`config.mk`:
```
export PLATFORM = ihp-sg13g2
export DESIGN_NAME = lcd_hd44780_driver
export DESIGN_NICKNAME = d
export VERILOG_FILES = /design/src/rtl/lcd_hd44780_driver.sv
export SDC_FILE = /design/constraint.sdc
export NUM_CORES = 1
export LEC_CHECK = 0
export ABC_AREA = 1
export BUFFER_PORTS_ARGS = -buffer_cell sg13g2_buf_4
export CAP_MARGIN = 20
export CORE_UTILIZATION = 52
export CTS_CLUSTER_DIAMETER = 100
export CTS_CLUSTER_SIZE = 7
export DETAILED_ROUTE_END_ITERATION = 12
export GPL_TIMING_DRIVEN = 0
export PLACE_DENSITY = 0.89
export SYNTH_ARGS = -nofsm -noshare
export SYNTH_HDL_FRONTEND = slang
export SYNTH_SLANG_ARGS = --single-unit
```
`constraint.sdc`:
```
create_clock -name i_clk -period 1.7 [get_ports i_clk]
set_input_delay 0.34 -clock i_clk [delete_from_list [all_inputs] [get_ports i_clk]]
set_output_delay 0.34 -clock i_clk [all_outputs]
set_load 0.1 [all_outputs]
```
`src/rtl/lcd_hd44780_driver.sv`:
```
// lcd_hd44780_driver
// Turns each strobe toggle in the LCD register word into one timed HD44780
// write cycle (setup, enable pulse, hold, execution wait). It keeps a one-deep
// pending buffer behind the active write, where the newest request wins.
// Busy and overrun status are registered.
module lcd_hd44780_driver #(
    parameter int T_PWRUP      = 2000000,
    parameter int T_SETUP      = 3,
    parameter int T_PULSE      = 25,
    parameter int T_HOLD       = 3,
    parameter int T_EXEC_SHORT = 2000,
    parameter int T_EXEC_LONG  = 76000,
    parameter int CNT_W        = 32
) (
    input  logic        i_clk,
    input  logic        i_reset,
    input  logic [31:0] i_lcd_reg,
    output logic        o_lcd_on,
    output logic        o_lcd_en,
    output logic        o_lcd_rs,
    output logic        o_lcd_rw,
    output logic [7:0]  o_lcd_data,
    output logic        o_lcd_busy,
    output logic        o_lcd_overrun
);

    typedef enum logic [2:0] {
        ST_PWRUP,
        ST_IDLE,
        ST_SETUP,
        ST_PULSE,
        ST_HOLD,
        ST_EXEC
    } state_t;

    localparam logic [CNT_W-1:0] LD_PWRUP = CNT_W'(T_PWRUP - 1);
    localparam logic [CNT_W-1:0] LD_SETUP = CNT_W'(T_SETUP - 1);
    localparam logic [CNT_W-1:0] LD_PULSE = CNT_W'(T_PULSE - 1);
    localparam logic [CNT_W-1:0] LD_HOLD  = CNT_W'(T_HOLD - 1);
    localparam logic [CNT_W-1:0] LD_SHORT = CNT_W'(T_EXEC_SHORT - 1);
    localparam logic [CNT_W-1:0] LD_LONG  = CNT_W'(T_EXEC_LONG - 1);

    state_t           state, state_next;
    logic [CNT_W-1:0] counter, counter_next;
    logic             tog_seen;
    logic             act_rs, act_rs_next;
    logic [7:0]       act_data, act_data_next;
    logic             pend_valid, pend_valid_next;
    logic             pend_rs, pend_rs_next;
    logic [7:0]       pend_data, pend_data_next;
    logic             busy_next;
    logic             overrun_next;

    logic             req;
    logic             cnt_zero;
    logic             exec_long;
    logic             exec_done;
    logic             req_rs;
    logic [7:0]       req_data;
    logic             unused_reg_bits;

    assign req_rs          = i_lcd_reg[9];
    assign req_data        = i_lcd_reg[7:0];
    assign unused_reg_bits = ^{i_lcd_reg[30:11], i_lcd_reg[8]};

    // A toggle is only honoured once the power-up wait has finished.
    assign req       = (i_lcd_reg[10] != tog_seen) && (state != ST_PWRUP);
    assign cnt_zero  = (counter == '0);
    assign exec_done = (state == ST_EXEC) && cnt_zero;
    // Clear display (0x01) and return home (0x02/0x03) need the long wait.
    assign exec_long = !act_rs && (act_data == 8'h01 || act_data == 8'h02 || act_data == 8'h03);

    // Next-state, counter, active/pending buffer and status computation.
    always_comb begin
        state_next      = state;
        counter_next    = counter;
        act_rs_next     = act_rs;
        act_data_next   = act_data;
        pend_valid_next = pend_valid;
        pend_rs_next    = pend_rs;
        pend_data_next  = pend_data;
        overrun_next    = 1'b0;

        case (state)
            ST_PWRUP: begin
                if (cnt_zero) begin
                    state_next = ST_IDLE;
                end else begin
                    counter_next = counter - CNT_W'(1);
                end
            end
            ST_IDLE: begin
                if (req) begin
                    act_rs_next   = req_rs;
                    act_data_next = req_data;
                    counter_next  = LD_SETUP;
                    state_next    = ST_SETUP;
                end
            end
            ST_SETUP: begin
                if (cnt_zero) begin
                    counter_next = LD_PULSE;
                    state_next   = ST_PULSE;
                end else begin
                    counter_next = counter - CNT_W'(1);
                end
            end
            ST_PULSE: begin
                if (cnt_zero) begin
                    counter_next = LD_HOLD;
                    state_next   = ST_HOLD;
                end else begin
                    counter_next = counter - CNT_W'(1);
                end
            end
            ST_HOLD: begin
                if (cnt_zero) begin
                    counter_next = exec_long ? LD_LONG : LD_SHORT;
                    state_next   = ST_EXEC;
                end else begin
                    counter_next = counter - CNT_W'(1);
                end
            end
            ST_EXEC: begin
                if (cnt_zero) begin
                    if (pend_valid) begin
                        act_rs_next     = pend_rs;
                        act_data_next   = pend_data;
                        pend_valid_next = 1'b0;
                        counter_next    = LD_SETUP;
                        state_next      = ST_SETUP;
                        if (req) begin
                            pend_rs_next    = req_rs;
                            pend_data_next  = req_data;
                            pend_valid_next = 1'b1;
                        end
                    end else if (req) begin
                        act_rs_next   = req_rs;
                        act_data_next = req_data;
                        counter_next  = LD_SETUP;
                        state_next    = ST_SETUP;
                    end else begin
                        state_next = ST_IDLE;
                    end
                end else begin
                    counter_next = counter - CNT_W'(1);
                end
            end
            default: begin
                state_next   = ST_PWRUP;
                counter_next = LD_PWRUP;
            end
        endcase

        if (req && !exec_done &&
            (state == ST_SETUP || state == ST_PULSE || state == ST_HOLD || state == ST_EXEC)) begin
            overrun_next    = pend_valid;
            pend_rs_next    = req_rs;
            pend_data_next  = req_data;
            pend_valid_next = 1'b1;
        end

        busy_next = (state_next != ST_IDLE) || pend_valid_next;
    end

    // State, counter, buffers and registered status outputs.
    always_ff @(posedge i_clk or negedge i_reset) begin
        if (!i_reset) begin
            state         <= ST_PWRUP;
            counter       <= LD_PWRUP;
            tog_seen      <= 1'b0;
            act_rs        <= 1'b0;
            act_data      <= 8'h00;
            pend_valid    <= 1'b0;
            pend_rs       <= 1'b0;
            pend_data     <= 8'h00;
            o_lcd_on      <= 1'b0;
            o_lcd_busy    <= 1'b0;
            o_lcd_overrun <= 1'b0;
        end else begin
            state         <= state_next;
            counter       <= counter_next;
            tog_seen      <= i_lcd_reg[10];
            act_rs        <= act_rs_next;
            act_data      <= act_data_next;
            pend_valid    <= pend_valid_next;
            pend_rs       <= pend_rs_next;
            pend_data     <= pend_data_next;
            o_lcd_on      <= i_lcd_reg[31];
            o_lcd_busy    <= busy_next;
            o_lcd_overrun <= overrun_next;
        end
    end

    assign o_lcd_en   = (state == ST_PULSE);
    assign o_lcd_rs   = act_rs;
    assign o_lcd_data = act_data;
    assign o_lcd_rw   = 1'b0;

endmodule

```
After elaboration in Yosys (flattened, before gate mapping) --
Index checks and enable logic that the tools add are counted. W data, S select, Z words.
Word-level totals: latch bits 0, bits in writable memories 0, register bits after elaboration 58, memories 0, input port bits 34, bits in read-only memories 0, output and inout port bits 14
Operators by class: add/sub/neg operators 1, shift-type cells 0, eq/ne operators 12, mux-type cells 42, divide/modulo/power cells 0, bitwise gates (word level) 0, $lt $le $gt $ge 0, reductions and logical operators 23, $mul 0
Operators with widths (count):
- $mux W32 | 7
- $pmux W32 S6 | 1
- $mux W8 | 8
- $logic_not A32 Y1 | 1
- $sub A32 B1 Y32 const B | 1
- $mux W3 | 6
- $pmux W3 S6 | 1
- $mux W17 | 1
- $eq A8 B2 Y1 const B | 2
- $pmux W8 S2 | 1
- $mux W1 | 14
- $reduce_bool A2 Y1 | 5
- $eq A8 B1 Y1 const B | 1
- $eq A3 B2 Y1 const B | 2
- $eq A3 B3 Y1 const B | 2
- $logic_or A1 B1 Y1 | 6
- $logic_and A1 B1 Y1 | 5
- $mux W2 | 2
- $ne A2 B2 Y1 const B | 2
- $reduce_and A4 Y1 | 1
- $eq A3 B1 Y1 const B | 1
- $logic_not A3 Y1 | 1
- $ne A3 B1 Y1 const B | 1
- $reduce_bool A3 Y1 | 1
- other kinds (4) | 5

Depth between registers and ports, before layout --
Gate-level depths: netlist of run 1.
depth after elaboration 8, gate-level depth with buffers 14

Worst setup path after synthesis of run 1 --
No wires, ideal clock.
path kind register to register, start register state[0], end register counter[21], stages on the path, launching flop included 10, data arrival time 2.172 ns, period minus slack after synthesis 2.301 ns, slack -0.601 ns, data required time 1.572 ns, setup time 0.128 ns, cells stage by stage dfrbpq_1 inv_1 nor3_1 nor2_1 inv_1 a21oi_1 inv_1 nand2_1 buf_1 o21ai_1
Between the ends: elaborated cells on any way between the ends 13
RTL lines:
- from (decl) | line 43 | state_t state, state_next;
- from (signal assigned) | line 181 | state <= state_next;
- $eq A3 B2 Y1
- named net o_lcd_en | line 19 | output logic o_lcd_en,
- $pmux W32 S6 | line 84 | case (state)
- to (signal assigned) | line 182 | counter <= counter_next;
- to (decl) | line 44 | logic [CNT_W-1:0] counter, counter_next;
The timed path passes the listed nets, and every way through them passes these cells. A chain may end at the register's enable or synchronous reset.

Final worst setup path of run 1 --
start register counter[0], end register pend_data[0]
Between the ends: cells in the longest elaborated chain, start to end 7, elaborated cells on any way between the ends 11
Ends and longest elaborated chain:
- $logic_not A32 Y1 (*) | line 68 | assign cnt_zero = (counter == '0);
- $logic_and A1 B1 Y1 | line 69 | assign exec_done = (state == ST_EXEC) && cnt_zero;
- $logic_not A1 Y1 | line 155 | if (req && !exec_done &&
- $logic_and A1 B1 Y1 (2 in a row) | line 155
- $reduce_bool A2 Y1 (no line)
- $reduce_and A4 Y1 (no line)
- to (signal assigned) | line 188 | pend_data <= pend_data_next;
- to (decl) | line 50 | logic [7:0] pend_data, pend_data_next;
Mark *: on every way between the ends. The rest lies on a longest branch, timed or not.

==> results of run 1 <==
-- cell type report --
type,count,area share [%]
inverter,49,3.146
sequential,58,32.28
clock inverter,6,0.3701
multi-input combinational,288,32.88
timing repair buffer,193,23.75
tie,1,0.08225
clock buffer,26,5.182
buffer,12,2.303
-- worst max-delay path by stage --
| stage | to | slack [ns] | cells past startpoint |
|---|---|---|---|
| finish | pend_data[0] | -0.72 | 17 |
| global placement | pend_rs | -0.53 | 12 |
| floorplan | pend_data[0] | -0.12 | 12 |
| global route | pend_data[6] | -0.72 | 16 |
| CTS | pend_data[6] | -0.30 | 15 |
| detailed placement | pend_data[4] | -1.02 | 15 |
-- registers in the layout (all words and copies together) (netlist names) --
name / cells
tog_seen: 1
o_lcd_on: 1
o_lcd_busy: 1
counter: 32
o_lcd_data: 8
o_lcd_rs: 1
o_lcd_overrun: 1
pend_data: 8
pend_valid: 1
state: 3
pend_rs: 1
-- per-stage QoR --
stage | instances | power [mW] | util [%] | hold WS [ns]
final | 633 | 7.827 | 82.24 | 0.09563
after global routing | 633 | 8.023 | 82.24 | 0.06941
after CTS | 604 | 6.829 | 77.71 | 0.08547
after detailed placement | 456 | 4.917 | 59.61 | 0.2687
after global placement | 433 | 4.773 | 58.06 | 0.2599
after floorplan | 408 | 4.333 | - | 0.2490
-- what timing repair did --
item / CTS / global route
setup endpoints to repair: 56 / 56
setup buffers: 137 / 52
resized for setup: 93 / 54
pin swaps: 34 / 38
hold buffers: 0 / 0
-- per-layer routing --
layer / global-route usage (%) / up-vias / wire length [um]
Metal2: 34.70 / 2151 / 8983
Metal5: 0 / - / 373
Metal3: 16.77 / 734 / 8272
Metal4: 5.874 / 107 / 6582
Metal1: - / 1822 / -
-- report_power, final --
group          switching (mW)  internal, mW
registers               0.328          2.54
clock network           0.506         0.780
logic                    2.27          1.41
-- worst max-delay path: stages (launching register included) --
cell and delay, ns:
dfrbpq_2 0.21, nand2_2 0.10, nor3_2 0.17, nand4_1 0.13
buf_4 0.12, nor3_2 0.13, buf_2 0.13, nand3_1 0.14
nor3_2 0.13, nand3_1 0.15, buf_2 0.12, nor2_2 0.12
nand3_1 0.15, nand2_2 0.10, buf_8 0.10, buf_4 0.11
nand2_1 0.08, o21ai_1 0.07
-- logic make-up (layout without fill, tap and decap cells) --
| family | after synthesis | count (layout) |
|---|---|---|
| other cells | 1 | 1 |
| xor+xnor | 16 | 16 |
| buf+inv | 61 | 286 |
| compound gates | 101 | 101 |
| flops | 58 | 58 |
| simple gates | 171 | 171 |
-- layout by cell type (no fill, tap or decap), drive strengths merged --
cell    count
buf       231
nand2      74
dfrbpq     58
inv        55
o21ai      46
nor2       45
a21oi      42
nor3       15
nand3      13
a21o       12
nand2b     11
xnor2      11
xor2        5
nand4       4
nor2b       4
nor4        3
a22oi       1
and3        1
and2        1
tielo       1
==> flow_summary.html, run 1 <==
<table>
<tr><th>Metric</th><th>Value</th></tr>
<tr><th colspan="2">Timing</th></tr>
<tr><td>Summed negative setup slack over all endpoints</td><td>-32.36 ns</td></tr>
<tr><td>Tightest slew margin relative to the limit</td><td>between 80% and 90%</td></tr>
<tr><td>Fmax achieved</td><td>~0.41 GHz</td></tr>
<tr><td>Max-fanout violation count</td><td>1</td></tr>
<tr><td>Maximum clock skew at final layout</td><td>0.01142 ns</td></tr>
<tr><td>Actual slew at the worst max-slew pin</td><td>approximately 0.40 ns</td></tr>
<tr><td>Ratio of final minimum period to clock period</td><td>142.1%</td></tr>
<tr><td>Final-report setup violation count</td><td>56</td></tr>
<tr><td>Minimum clock period after layout</td><td>approximately 2.4 ns</td></tr>
<tr><td>Post-route worst setup slack</td><td>-0.7160 ns</td></tr>
<tr><td>Unrepaired setup endpoints after global routing</td><td>true</td></tr>
<tr><td>Hold Vio Cnt, Final</td><td>0</td></tr>
<tr><td>Max-slew violation total from the final report</td><td>0</td></tr>
<tr><th colspan="2">Synthesis</th></tr>
<tr><td>Average footprint of a synthesized cell</td><td>roughly 14 um2</td></tr>
<tr><td>Most frequent cell after synthesis</td><td>nand2_1</td></tr>
<tr><td>Multiplexer area fraction after synthesis</td><td>0%</td></tr>
<tr><td>Gate count of the mapped netlist</td><td>about 410</td></tr>
<tr><td>Portion of synthesized cell area occupied by the leading cell type</td><td>~50%</td></tr>
<tr><td>Top cells by area, synth</td><td>dfrbpq_1, nand2_1, o21ai_1</td></tr>
<tr><td>Sequential area share after synthesis</td><td>48.92%</td></tr>
<tr><td>Mapped Nets</td><td>about 440</td></tr>
<tr><td>Yosys cell types</td><td>25</td></tr>
<tr><td>Library cell occupying the most area in the post-synthesis netlist</td><td>dfrbpq_1</td></tr>
<tr><td>Xor/xnor cell area share of the yosys netlist</td><td>roughly 4.0%</td></tr>
<tr><td>Flops &amp; latches, synth</td><td>58</td></tr>
<tr><td>Total number of yosys warnings</td><td>1</td></tr>
<tr><td>Area fraction in compound gates after synthesis</td><td>16.56%</td></tr>
<tr><td>Syn Std Cell Area</td><td>between 5000 and 6000 um2</td></tr>
<tr><td>Top cell types by occurrence after synthesis</td><td>nand2_1, dfrbpq_1, inv_1</td></tr>
<tr><td>Dominant synthesized flop cell</td><td>dfrbpq_1</td></tr>
<tr><td>Combinational family with the most area after synthesis</td><td>simple AND/OR/NAND/NOR gates</td></tr>
<tr><td>Basic-gate share of the synthesized area counting and, or, nand and nor cells</td><td>between 20% and 30%</td></tr>
<tr><th colspan="2">Floorplanning</th></tr>
<tr><td>Total die area</td><td>~20000 um2</td></tr>
<tr><td>Placement Rows</td><td>27</td></tr>
<tr><td>Initial core utilization</td><td>roughly 54%</td></tr>
<tr><td>Count of boundary I/O pins</td><td>48</td></tr>
<tr><td>Tapcell Cnt</td><td>0</td></tr>
<tr><td>Die extent in x</td><td>about 140 um</td></tr>
<tr><td>Die Span Y</td><td>between 100 and 150 um</td></tr>
<tr><td>Area of the core</td><td>10730 um2</td></tr>
<tr><th colspan="2">Clock tree</th></tr>
<tr><td>Root Buffer</td><td>buf_4</td></tr>
<tr><td>Clk sink count</td><td>58</td></tr>
<tr><td>Clock latency on the worst-skew pair</td><td>0.34 ns</td></tr>
<tr><td>Number of clock buffers inserted by TritonCTS</td><td>17</td></tr>
<tr><td># H-tree levels</td><td>4</td></tr>
<tr><td>Clock Path Buffers</td><td>2</td></tr>
<tr><td>Clock transition time at the flip-flop clock pins of the worst setup and hold paths</td><td>approximately 0.04 ns</td></tr>
<tr><td>CTS tree</td><td>done</td></tr>
<tr><th colspan="2">Cells and area</th></tr>
<tr><td>Footprint of the multi-input gates</td><td>2901 um2</td></tr>
<tr><td>Number of antenna cells inserted</td><td>0</td></tr>
<tr><td>Post-route standard cell area excluding fillers</td><td>approximately 8800 um2</td></tr>
<tr><td>Register cell area after layout</td><td>approximately 2800 um2</td></tr>
<tr><td>Area growth from synthesis to final layout</td><td>51.92%</td></tr>
<tr><td>Share of final-layout standard cells stronger than drive strength 1</td><td>between 20% and 30%</td></tr>
<tr><td>Net count of the finished layout</td><td>between 600 and 700</td></tr>
<tr><td>Count of fill cells added during filler insertion</td><td>a little under 300</td></tr>
<tr><th colspan="2">Placement</th></tr>
<tr><td>Routability Congestion</td><td>a little under 0.5</td></tr>
<tr><td>Dpl ws</td><td>-1.023 ns</td></tr>
<tr><td>IO Port Bufs</td><td>25</td></tr>
<tr><td>Placed wire-length estimate after detailed placement</td><td>about 8700 um</td></tr>
<tr><td>Area of placed instances</td><td>between 6000 and 7000 um2</td></tr>
<tr><th colspan="2">Global routing</th></tr>
<tr><td>Number of antenna violations at the first check in global routing</td><td>0</td></tr>
<tr><td>GRT Util Overall</td><td>between 10% and 20%</td></tr>
<tr><td>Pin count of the biggest net entering global routing</td><td>17</td></tr>
<tr><td>Total congestion overflow</td><td>0</td></tr>
<tr><td>Vias in the first global route</td><td>~4100</td></tr>
<tr><td>Global-route wire length before repair</td><td>29100 um</td></tr>
<tr><th colspan="2">Hold path</th></tr>
<tr><td>End point of the most critical hold path</td><td>o_lcd_on</td></tr>
<tr><td>Hold path cells</td><td>1</td></tr>
<tr><td>Path class of the lowest-slack min-delay path</td><td>in2reg</td></tr>
<tr><td>Launch instance of the worst min-delay path</td><td>i_lcd_reg[31]</td></tr>
<tr><th colspan="2">Setup path</th></tr>
<tr><td>Worst flop-to-flop path startpoint</td><td>counter[0]</td></tr>
<tr><td>Highest net fanout along the worst path</td><td>7</td></tr>
<tr><td>Start point of the critical path</td><td>counter[0]</td></tr>
<tr><td>Worst Setup End Kind</td><td>flop</td></tr>
<tr><td>Depth of the worst register-to-register path</td><td>17</td></tr>
<tr><td>Startpoint class of the critical path</td><td>flop</td></tr>
<tr><td>Required time of the critical path</td><td>roughly 1.9 ns</td></tr>
<tr><td>Critical setup path kind</td><td>reg2reg</td></tr>
<tr><td>Data arrival, critical path</td><td>2.61 ns</td></tr>
<tr><td>RR Endpoint</td><td>pend_data[0]</td></tr>
<tr><td>Reg2Reg Setup Slack</td><td>-0.72 ns</td></tr>
<tr><th colspan="2">Route</th></tr>
<tr><td>ANT nets after route</td><td>0</td></tr>
<tr><td>Post-detailed-route via-to-cell ratio</td><td>approximately 7.6</td></tr>
<tr><td>Final wirelength</td><td>24210 um</td></tr>
<tr><td>Starting DRC count in detailed routing</td><td>806</td></tr>
<tr><td>First-pass iteration count of the detailed router</td><td>6</td></tr>
<tr><td>Drt wl/cell</td><td>around 38 um</td></tr>
<tr><td>Routed vias</td><td>~4800</td></tr>
<tr><td>DRC Markers</td><td>0</td></tr>
<tr><th colspan="2">Status</th></tr>
<tr><td>Violations in the final reports</td><td>fanout limit, setup timing</td></tr>
<tr><td>Run status</td><td>complete, but fails checks</td></tr>
<tr><th colspan="2">Run</th></tr>
<tr><td>MaxCap Viol Count</td><td>0</td></tr>
<tr><th colspan="2">Power and ir drop</th></tr>
<tr><td>Power density cells</td><td>between 800 and 900 nW/um2</td></tr>
<tr><td>Max IR drop VDD</td><td>13330 uV</td></tr>
<tr><td>Total leakage power</td><td>about 230 nW</td></tr>
</table>
(Power assumes the default switching activity.)
==> inputs of run 2 (changes only) <==
--- a/config.mk
+++ b/config.mk
@@ -5,12 +5,10 @@
 export SDC_FILE = /design/constraint.sdc
 export NUM_CORES = 1
 export LEC_CHECK = 0
-export ABC_AREA = 1
 export BUFFER_PORTS_ARGS = -buffer_cell sg13g2_buf_4
-export CAP_MARGIN = 20
-export CORE_UTILIZATION = 52
+export CORE_UTILIZATION = 53
 export CTS_CLUSTER_DIAMETER = 100
-export CTS_CLUSTER_SIZE = 7
+export CTS_CLUSTER_SIZE = 6
 export DETAILED_ROUTE_END_ITERATION = 12
 export GPL_TIMING_DRIVEN = 0
 export PLACE_DENSITY = 0.89
==> flow_summary.html, run 2 <==
<table>
<tr><th>Metric</th><th>Value</th></tr>
<tr><th colspan="2">Status</th></tr>
<tr><td>Run status</td><td>complete, but fails checks</td></tr>
<tr><td>Violations in the final reports</td><td>fanout limit</td></tr>
<tr><th colspan="2">Route</th></tr>
<tr><td>Drt wl/cell</td><td>between 20 and 30 um</td></tr>
<tr><td>Routed vias</td><td>4234</td></tr>
<tr><td>ANT nets after route</td><td>0</td></tr>
<tr><td>Metal3 wire length</td><td>6479 um</td></tr>
<tr><td>DRC Markers</td><td>0</td></tr>
<tr><td>Post-detailed-route via-to-cell ratio</td><td>7.441</td></tr>
<tr><td>Starting DRC count in detailed routing</td><td>617</td></tr>
<tr><td>Final wirelength</td><td>16700 um</td></tr>
<tr><td>First-pass iteration count of the detailed router</td><td>8</td></tr>
<tr><td>Sum of routed wire segments on Metal2</td><td>approximately 7300 um</td></tr>
<tr><td>Routed wl Metal4</td><td>2784 um</td></tr>
<tr><th colspan="2">Synthesis</th></tr>
<tr><td>Mapped Nets</td><td>slightly below 500</td></tr>
<tr><td>Syn Std Cell Area</td><td>between 6000 and 7000 um2</td></tr>
<tr><td>Top cell types by occurrence after synthesis</td><td>dfrbpq_1, a21oi_1, o21ai_1</td></tr>
<tr><td>Gate count of the mapped netlist</td><td>453</td></tr>
<tr><td>Top cells by area, synth</td><td>dfrbpq_1, a21oi_1, o21ai_1</td></tr>
<tr><td>Yosys cell types</td><td>33</td></tr>
<tr><td>Flops &amp; latches, synth</td><td>between 50 and 60</td></tr>
<tr><td>Dominant synthesized flop cell</td><td>dfrbpq_1</td></tr>
<tr><td>Most frequent cell after synthesis</td><td>dfrbpq_1</td></tr>
<tr><td>Sequential area share after synthesis</td><td>42.98%</td></tr>
<tr><td>Total number of yosys warnings</td><td>1</td></tr>
<tr><td>Portion of synthesized cell area occupied by the leading cell type</td><td>42.98%</td></tr>
<tr><td>Average footprint of a synthesized cell</td><td>14.60 um2</td></tr>
<tr><td>Library cell occupying the most area in the post-synthesis netlist</td><td>dfrbpq_1</td></tr>
<tr><th colspan="2">Cells and area</th></tr>
<tr><td>Net count of the finished layout</td><td>~600</td></tr>
<tr><td>Final core utilization</td><td>about two thirds</td></tr>
<tr><td>Leading cell types in the layout, fill and taps excluded</td><td>buf_1, o21ai_1, a21oi_1, dfrbpq_1, nor2_1</td></tr>
<tr><td>Most flops, register</td><td>counter</td></tr>
<tr><td>Number of antenna cells inserted</td><td>0</td></tr>
<tr><td>Area growth from synthesis to final layout</td><td>24.42%</td></tr>
<tr><td>Share of final-layout standard cells stronger than drive strength 1</td><td>about 18%</td></tr>
<tr><td>Most frequent standard cell in the layout excluding fill and tap cells</td><td>buf_1</td></tr>
<tr><td>Max reg flops</td><td>32</td></tr>
<tr><td>Post-route standard cell area excluding fillers</td><td>8226 um2</td></tr>
<tr><th colspan="2">Setup path</th></tr>
<tr><td>Required time of the critical path</td><td>approximately 1.9 ns</td></tr>
<tr><td>Sequence of cells on the critical path</td><td>and4_1 &gt; buf_8 &gt; buf_16 &gt; and2_2 &gt; and4_1 &gt; buf_8 &gt; buf_16 &gt; buf_16 &gt; a21oi_2 &gt; buf_8 &gt; buf_1 &gt; a221oi_1</td></tr>
<tr><td>Cell family with most CP delay</td><td>buffers and inverters</td></tr>
<tr><td>Startpoint class of the critical path</td><td>flop</td></tr>
<tr><td>Data arrival, critical path</td><td>around 1.9 ns</td></tr>
<tr><td>Worst Path Buf+Inv</td><td>7</td></tr>
<tr><td>Delay of the slowest cell on the worst path</td><td>0.21 ns</td></tr>
<tr><td>Critical setup path kind</td><td>reg2reg</td></tr>
<tr><td>Worst Setup End Kind</td><td>flop</td></tr>
<tr><td>Library cell contributing the largest single delay on the critical path</td><td>dfrbpq_1</td></tr>
<tr><td>Highest net fanout along the worst path</td><td>8</td></tr>
<tr><th colspan="2">Timing</th></tr>
<tr><td>Hold Vio Cnt, Final</td><td>0</td></tr>
<tr><td>Unrepaired setup endpoints after global routing</td><td>true</td></tr>
<tr><td>Maximum clock skew at final layout</td><td>0.007875 ns</td></tr>
<tr><td>Worst hold slack</td><td>between 0.09 and 0.1 ns</td></tr>
<tr><td>Tightest slew margin relative to the limit</td><td>~87%</td></tr>
<tr><td>Ratio of final minimum period to clock period</td><td>a little over nine tenths</td></tr>
<tr><td>Minimum clock period after layout</td><td>1.649 ns</td></tr>
<tr><td>Actual slew at the worst max-slew pin</td><td>about 0.32 ns</td></tr>
<tr><td>Fmax achieved</td><td>a little over 0.6 GHz</td></tr>
<tr><td>Max-fanout violation count</td><td>1</td></tr>
<tr><td>Post-route worst setup slack</td><td>around 0.05 ns</td></tr>
<tr><td>Final-report setup violation count</td><td>0</td></tr>
<tr><td>Max-slew violation total from the final report</td><td>0</td></tr>
<tr><th colspan="2">Global routing</th></tr>
<tr><td>Vias in the first global route</td><td>about 3900</td></tr>
<tr><td>Number of antenna violations at the first check in global routing</td><td>0</td></tr>
<tr><td>GRT Util Overall</td><td>10.26%</td></tr>
<tr><td>Pin count of the biggest net entering global routing</td><td>17</td></tr>
<tr><td>Global-route wire length before repair</td><td>approximately 25000 um</td></tr>
<tr><td>Total congestion overflow</td><td>0</td></tr>
<tr><th colspan="2">Run</th></tr>
<tr><td>MaxCap Viol Count</td><td>0</td></tr>
<tr><th colspan="2">Power and ir drop</th></tr>
<tr><td>Max IR drop VDD</td><td>~3500 uV</td></tr>
<tr><td>Total power</td><td>roughly 3.4 mW</td></tr>
<tr><td>Power density cells</td><td>between 400 and 500 nW/um2</td></tr>
<tr><td>Total leakage power</td><td>approximately 320 nW</td></tr>
<tr><th colspan="2">Clock tree</th></tr>
<tr><td>Clock latency on the worst-skew pair</td><td>0.34 ns</td></tr>
<tr><td>Number of clock buffers inserted by TritonCTS</td><td>17</td></tr>
<tr><td>Clock Path Buffers</td><td>2</td></tr>
<tr><td># H-tree levels</td><td>4</td></tr>
<tr><td>Clk sink count</td><td>58</td></tr>
<tr><td>CTS tree</td><td>done</td></tr>
<tr><td>Root Buffer</td><td>buf_4</td></tr>
<tr><td>Clock transition time at the flip-flop clock pins of the worst setup and hold paths</td><td>around 0.030 ns</td></tr>
<tr><th colspan="2">Floorplanning</th></tr>
<tr><td>Placement Rows</td><td>29</td></tr>
<tr><td>Total die area</td><td>around 22000 um2</td></tr>
<tr><td>Initial core utilization</td><td>54.16%</td></tr>
<tr><td>Area of the core</td><td>12210 um2</td></tr>
<tr><td>Die Span Y</td><td>approximately 150 um</td></tr>
<tr><td>Tapcell Cnt</td><td>0</td></tr>
<tr><td>Count of boundary I/O pins</td><td>48</td></tr>
<tr><td>Die extent in x</td><td>146.7 um</td></tr>
<tr><th colspan="2">Placement</th></tr>
<tr><td>Routability Congestion</td><td>around 0.51</td></tr>
<tr><td>Placed wire-length estimate after detailed placement</td><td>between 10000 and 15000 um</td></tr>
<tr><td>Dpl ws</td><td>-0.5829 ns</td></tr>
<tr><td>Area of placed instances</td><td>~7200 um2</td></tr>
<tr><td>IO Port Bufs</td><td>25</td></tr>
<tr><th colspan="2">Hold path</th></tr>
<tr><td>Path class of the lowest-slack min-delay path</td><td>in2reg</td></tr>
</table>
## run 2: where the power goes
| group | internal [mW] | switching, mW |
|---|---|---|
| registers | 1.90 | 0.0661 |
| logic | 0.119 | 0.188 |
| clock network | 0.719 | 0.409 |
## run 2: cell type report
class / count / area [um2]
Sequential cell: 58 / 2852
Clock buffer: 17 / 391.9
Inverter: 23 / 128.8
Fill cell: 555 / 3981
Buffer: 31 / 379.2
Timing Repair Buffer: 95 / 1110
Tie cell: 1 / 7.258
Clock inverter: 6 / 32.66
Multi-Input combinational cell: 338 / 3324
## run 2: cells by family (layout without fill, tap and decap cells)
logic type	count (synthesis)	in the layout	synth area share, %
DFF	58	58	42.98
AOI/OAI and AO/OA	142	142	21.54
muxes	3	3	0.8233
other	1	1	0.1098
buffers and inverters	56	172	7.519
xor gates and xnor gates	8	8	1.756
and+or+nand+nor	185	185	25.28
## run 2: what timing repair did
action                                  CTS  global route
endpoints found under the setup margin   52            41
gates resized for setup                  38            19
setup buffers                            14            21
hold buffers                              0             0
pin swaps                                 6            13
cloned                                    0             0
## run 2: metal layers
metal   up-vias  GRT usage, %  part of all wire, %
Metal3      437         13.99                   39
Metal1     1891             -                    -
Metal2     1877         27.20                   44
Metal5        -             0                 0.86
Metal4       29         1.716                   17
## run 2: final timing paths
path | start | to | slack (ns) | depth (start not counted)
worst max-delay path | counter[3] | pend_data[5] | 0.05 | 12
worst min-delay path | i_lcd_reg[31] | o_lcd_on | 0.09 | 1
worst max register to register | counter[3] | pend_data[5] | 0.05 | 12
worst min register to register | counter[31] | counter[31] | 0.29 | 2
max in group asynchronous | i_reset | counter[24] | 0.95 | 3
min in group asynchronous | i_reset | counter[8] | 0.44 | 2
## run 2: stage by stage
step,TNS (ns),cells
2_1_floorplan,0,453
3_3_place_gp,-0.003435,478
3_5_place_dp,-18.07,514
4_1_cts,0,550
5_1_grt,-0.3222,569
6_report,0,569
==> inputs of run 3 (changes only) <==
--- a/config.mk
+++ b/config.mk
@@ -6,6 +6,7 @@
 export NUM_CORES = 1
 export LEC_CHECK = 0
 export BUFFER_PORTS_ARGS = -buffer_cell sg13g2_buf_4
+export CORE_ASPECT_RATIO = 1.75
 export CORE_UTILIZATION = 53
 export CTS_CLUSTER_DIAMETER = 100
 export CTS_CLUSTER_SIZE = 6
==> flow_summary.html, run 3 (synthesis results as in run 2) <==
<table>
<tr><th>Metric</th><th>Value</th></tr>
<tr><th colspan="2">Power and ir drop</th></tr>
<tr><td>Power density cells</td><td>roughly 500 nW/um2</td></tr>
<tr><td>Max IR drop VDD</td><td>4039 uV</td></tr>
<tr><td>Total power</td><td>4.248 mW</td></tr>
<tr><td>Total leakage power</td><td>a little under 300 nW</td></tr>
<tr><th colspan="2">Floorplanning</th></tr>
<tr><td>Total die area</td><td>roughly 22000 um2</td></tr>
<tr><td>Placement Rows</td><td>38</td></tr>
<tr><td>Die extent in x</td><td>~120 um</td></tr>
<tr><td>Initial core utilization</td><td>~55%</td></tr>
<tr><td>Die Span Y</td><td>around 180 um</td></tr>
<tr><td>Area of the core</td><td>12070 um2</td></tr>
<tr><td>Count of boundary I/O pins</td><td>48</td></tr>
<tr><td>Tapcell Cnt</td><td>0</td></tr>
<tr><th colspan="2">Setup path</th></tr>
<tr><td>Worst Setup End Kind</td><td>flop</td></tr>
<tr><td>Worst flop-to-flop path startpoint</td><td>counter[17]</td></tr>
<tr><td>Startpoint class of the critical path</td><td>flop</td></tr>
<tr><td>Data arrival, critical path</td><td>between 1.5 and 2 ns</td></tr>
<tr><td>Required time of the critical path</td><td>between 1.5 and 2 ns</td></tr>
<tr><td>Start point of the critical path</td><td>counter[17]</td></tr>
<tr><td>Highest net fanout along the worst path</td><td>8</td></tr>
<tr><td>Critical setup path kind</td><td>reg2reg</td></tr>
<tr><th colspan="2">Route</th></tr>
<tr><td>ANT nets after route</td><td>0</td></tr>
<tr><td>Routed vias</td><td>4541</td></tr>
<tr><td>First-pass iteration count of the detailed router</td><td>5</td></tr>
<tr><td>DRC Markers</td><td>0</td></tr>
<tr><td>Starting DRC count in detailed routing</td><td>between 500 and 600</td></tr>
<tr><td>Drt wl/cell</td><td>33.22 um</td></tr>
<tr><td>Final wirelength</td><td>approximately 19000 um</td></tr>
<tr><td>Post-detailed-route via-to-cell ratio</td><td>about 7.8</td></tr>
<tr><th colspan="2">Timing</th></tr>
<tr><td>Ratio of final minimum period to clock period</td><td>104.1%</td></tr>
<tr><td>Actual slew at the worst max-slew pin</td><td>between 0.3 and 0.4 ns</td></tr>
<tr><td>Tightest slew margin relative to the limit</td><td>87.80%</td></tr>
<tr><td>Worst hold slack</td><td>0.1334 ns</td></tr>
<tr><td>Minimum clock period after layout</td><td>1.770 ns</td></tr>
<tr><td>Max-slew violation total from the final report</td><td>0</td></tr>
<tr><td>Max-fanout violation count</td><td>1</td></tr>
<tr><td>Fmax achieved</td><td>between 0.5 and 0.6 GHz</td></tr>
<tr><td>Post-route worst setup slack</td><td>-0.06963 ns</td></tr>
<tr><td>Hold Vio Cnt, Final</td><td>0</td></tr>
<tr><td>Maximum clock skew at final layout</td><td>~0.0073 ns</td></tr>
<tr><td>Summed negative setup slack over all endpoints</td><td>-0.7341 ns</td></tr>
<tr><td>Final-report setup violation count</td><td>18</td></tr>
<tr><th colspan="2">Clock tree</th></tr>
<tr><td>Clock latency on the worst-skew pair</td><td>slightly below 0.3 ns</td></tr>
<tr><td>Clock transition time at the flip-flop clock pins of the worst setup and hold paths</td><td>roughly 0.03 ns</td></tr>
<tr><td>Clock Path Buffers</td><td>2</td></tr>
<tr><td>Clk sink count</td><td>58</td></tr>
<tr><td>Number of clock buffers inserted by TritonCTS</td><td>17</td></tr>
<tr><td>Root Buffer</td><td>buf_8</td></tr>
<tr><td>Cts hold-fix bufs</td><td>0</td></tr>
<tr><td># H-tree levels</td><td>4</td></tr>
<tr><td>CTS tree</td><td>done</td></tr>
<tr><th colspan="2">Cells and area</th></tr>
<tr><td>Max reg flops</td><td>32</td></tr>
<tr><td>Share of final-layout standard cells stronger than drive strength 1</td><td>19.90%</td></tr>
<tr><td>Number of standard cells in the layout, taps in and fillers out</td><td>~580</td></tr>
<tr><td>Most flops, register</td><td>counter</td></tr>
<tr><td>Most frequent standard cell in the layout excluding fill and tap cells</td><td>buf_1</td></tr>
<tr><td>Area growth from synthesis to final layout</td><td>32.33%</td></tr>
<tr><td>Post-route standard cell area excluding fillers</td><td>8749 um2</td></tr>
<tr><td>Number of antenna cells inserted</td><td>0</td></tr>
<tr><td>Net count of the finished layout</td><td>613</td></tr>
<tr><td>Final core utilization</td><td>between 70% and 80%</td></tr>
<tr><td>Count of fill cells added during filler insertion</td><td>~500</td></tr>
<tr><td>Leading cell types in the layout, fill and taps excluded</td><td>buf_1, o21ai_1, dfrbpq_1, a21oi_1, nor2_1</td></tr>
<tr><th colspan="2">Status</th></tr>
<tr><td>Violations in the final reports</td><td>fanout limit, setup timing</td></tr>
<tr><td>Run status</td><td>complete, but fails checks</td></tr>
<tr><th colspan="2">Placement</th></tr>
<tr><td>Total instance count after detailed placement</td><td>514</td></tr>
<tr><td>Placed wire-length estimate after detailed placement</td><td>12020 um</td></tr>
<tr><td>Area of placed instances</td><td>~7200 um2</td></tr>
<tr><td>Dpl ws</td><td>-0.6413 ns</td></tr>
<tr><td>IO Port Bufs</td><td>25</td></tr>
<tr><td>Routability Congestion</td><td>between 0.5 and 0.6</td></tr>
<tr><th colspan="2">Global routing</th></tr>
<tr><td>Total congestion overflow</td><td>0</td></tr>
<tr><td>Vias in the first global route</td><td>approximately 3900</td></tr>
<tr><td>Pin count of the biggest net entering global routing</td><td>17</td></tr>
<tr><td>Global-route wire length before repair</td><td>28090 um</td></tr>
<tr><td>GRT Util Overall</td><td>a little under an eighth</td></tr>
<tr><td>Number of antenna violations at the first check in global routing</td><td>0</td></tr>
<tr><th colspan="2">Hold path</th></tr>
<tr><td>Path class of the lowest-slack min-delay path</td><td>in2reg</td></tr>
<tr><td>Launch instance of the worst min-delay path</td><td>i_lcd_reg[31]</td></tr>
<tr><th colspan="2">Run</th></tr>
<tr><td>MaxCap Viol Count</td><td>0</td></tr>
</table>
==> run 3: changes by cell type in the layout (fill, tap and decap cells not counted), moves of 2 or more <==
cell,change
buf_16,+14
buf_8,-10
buf_1,+8
a21oi_1,-4
a21oi_2,+4
buf_2,+2
nor2_1,-2
nor2_2,+2
==> run 3: per-layer routing <==
layer	up-vias	track usage (%)	wire [um]
Metal2	1993	32.95	8614
Metal5	-	0	98
Metal4	35	5.823	4746
Metal1	1921	-	-
Metal3	592	12.16	5908
==> run 3: path summary, 6_finish.rpt <==
path	to	slack (ns)	cells after the start
max	o_lcd_data[1]	-0.07	11
max reg2reg	o_lcd_data[1]	-0.07	11
min in group asynchronous	pend_data[2]	0.46	2
max in group asynchronous	pend_rs	0.40	5
min reg2reg	counter[31]	0.29	2
min	o_lcd_on	0.13	1
==> run 3: area by class of cell <==
class / count / area [um2] / share of cell area, %
clock buffers: 17 / 749.3 / 8.565
inverters: 23 / 128.8 / 1.472
plain buffers: 32 / 428.2 / 4.894
clock inverters: 6 / 32.66 / 0.3733
multi-input cells: 338 / 3371 / 38.53
tie cells: 1 / 7.258 / 0.08295
repair buffers: 108 / 1179 / 13.48
flip-flops and latches: 58 / 2852 / 32.60
==> run 3: what timing repair did <==
item | CTS | global route
pin swaps | 8 | 16
resized for setup | 42 | 29
setup buffers | 15 | 33
endpoints found under the setup margin | 55 | 52
==> run 3: critical path, stage by stage, from the launching register on <==
cell      delay (ns)
dfrbpq_1        0.21
nand3b_1        0.13
buf_2           0.12
nor4_2          0.24
nand4_1         0.18
buf_4           0.13
a221oi_1        0.21
buf_2           0.15
buf_8           0.08
buf_16          0.07
buf_16          0.07
a21oi_2         0.05
==> run 3: where the power goes <==
| part | internal, mW | switching, mW |
|---|---|---|
| Sequential | 1.90 | 0.0661 |
| Combinational | 0.120 | 0.204 |
| Clock | 1.42 | 0.544 |
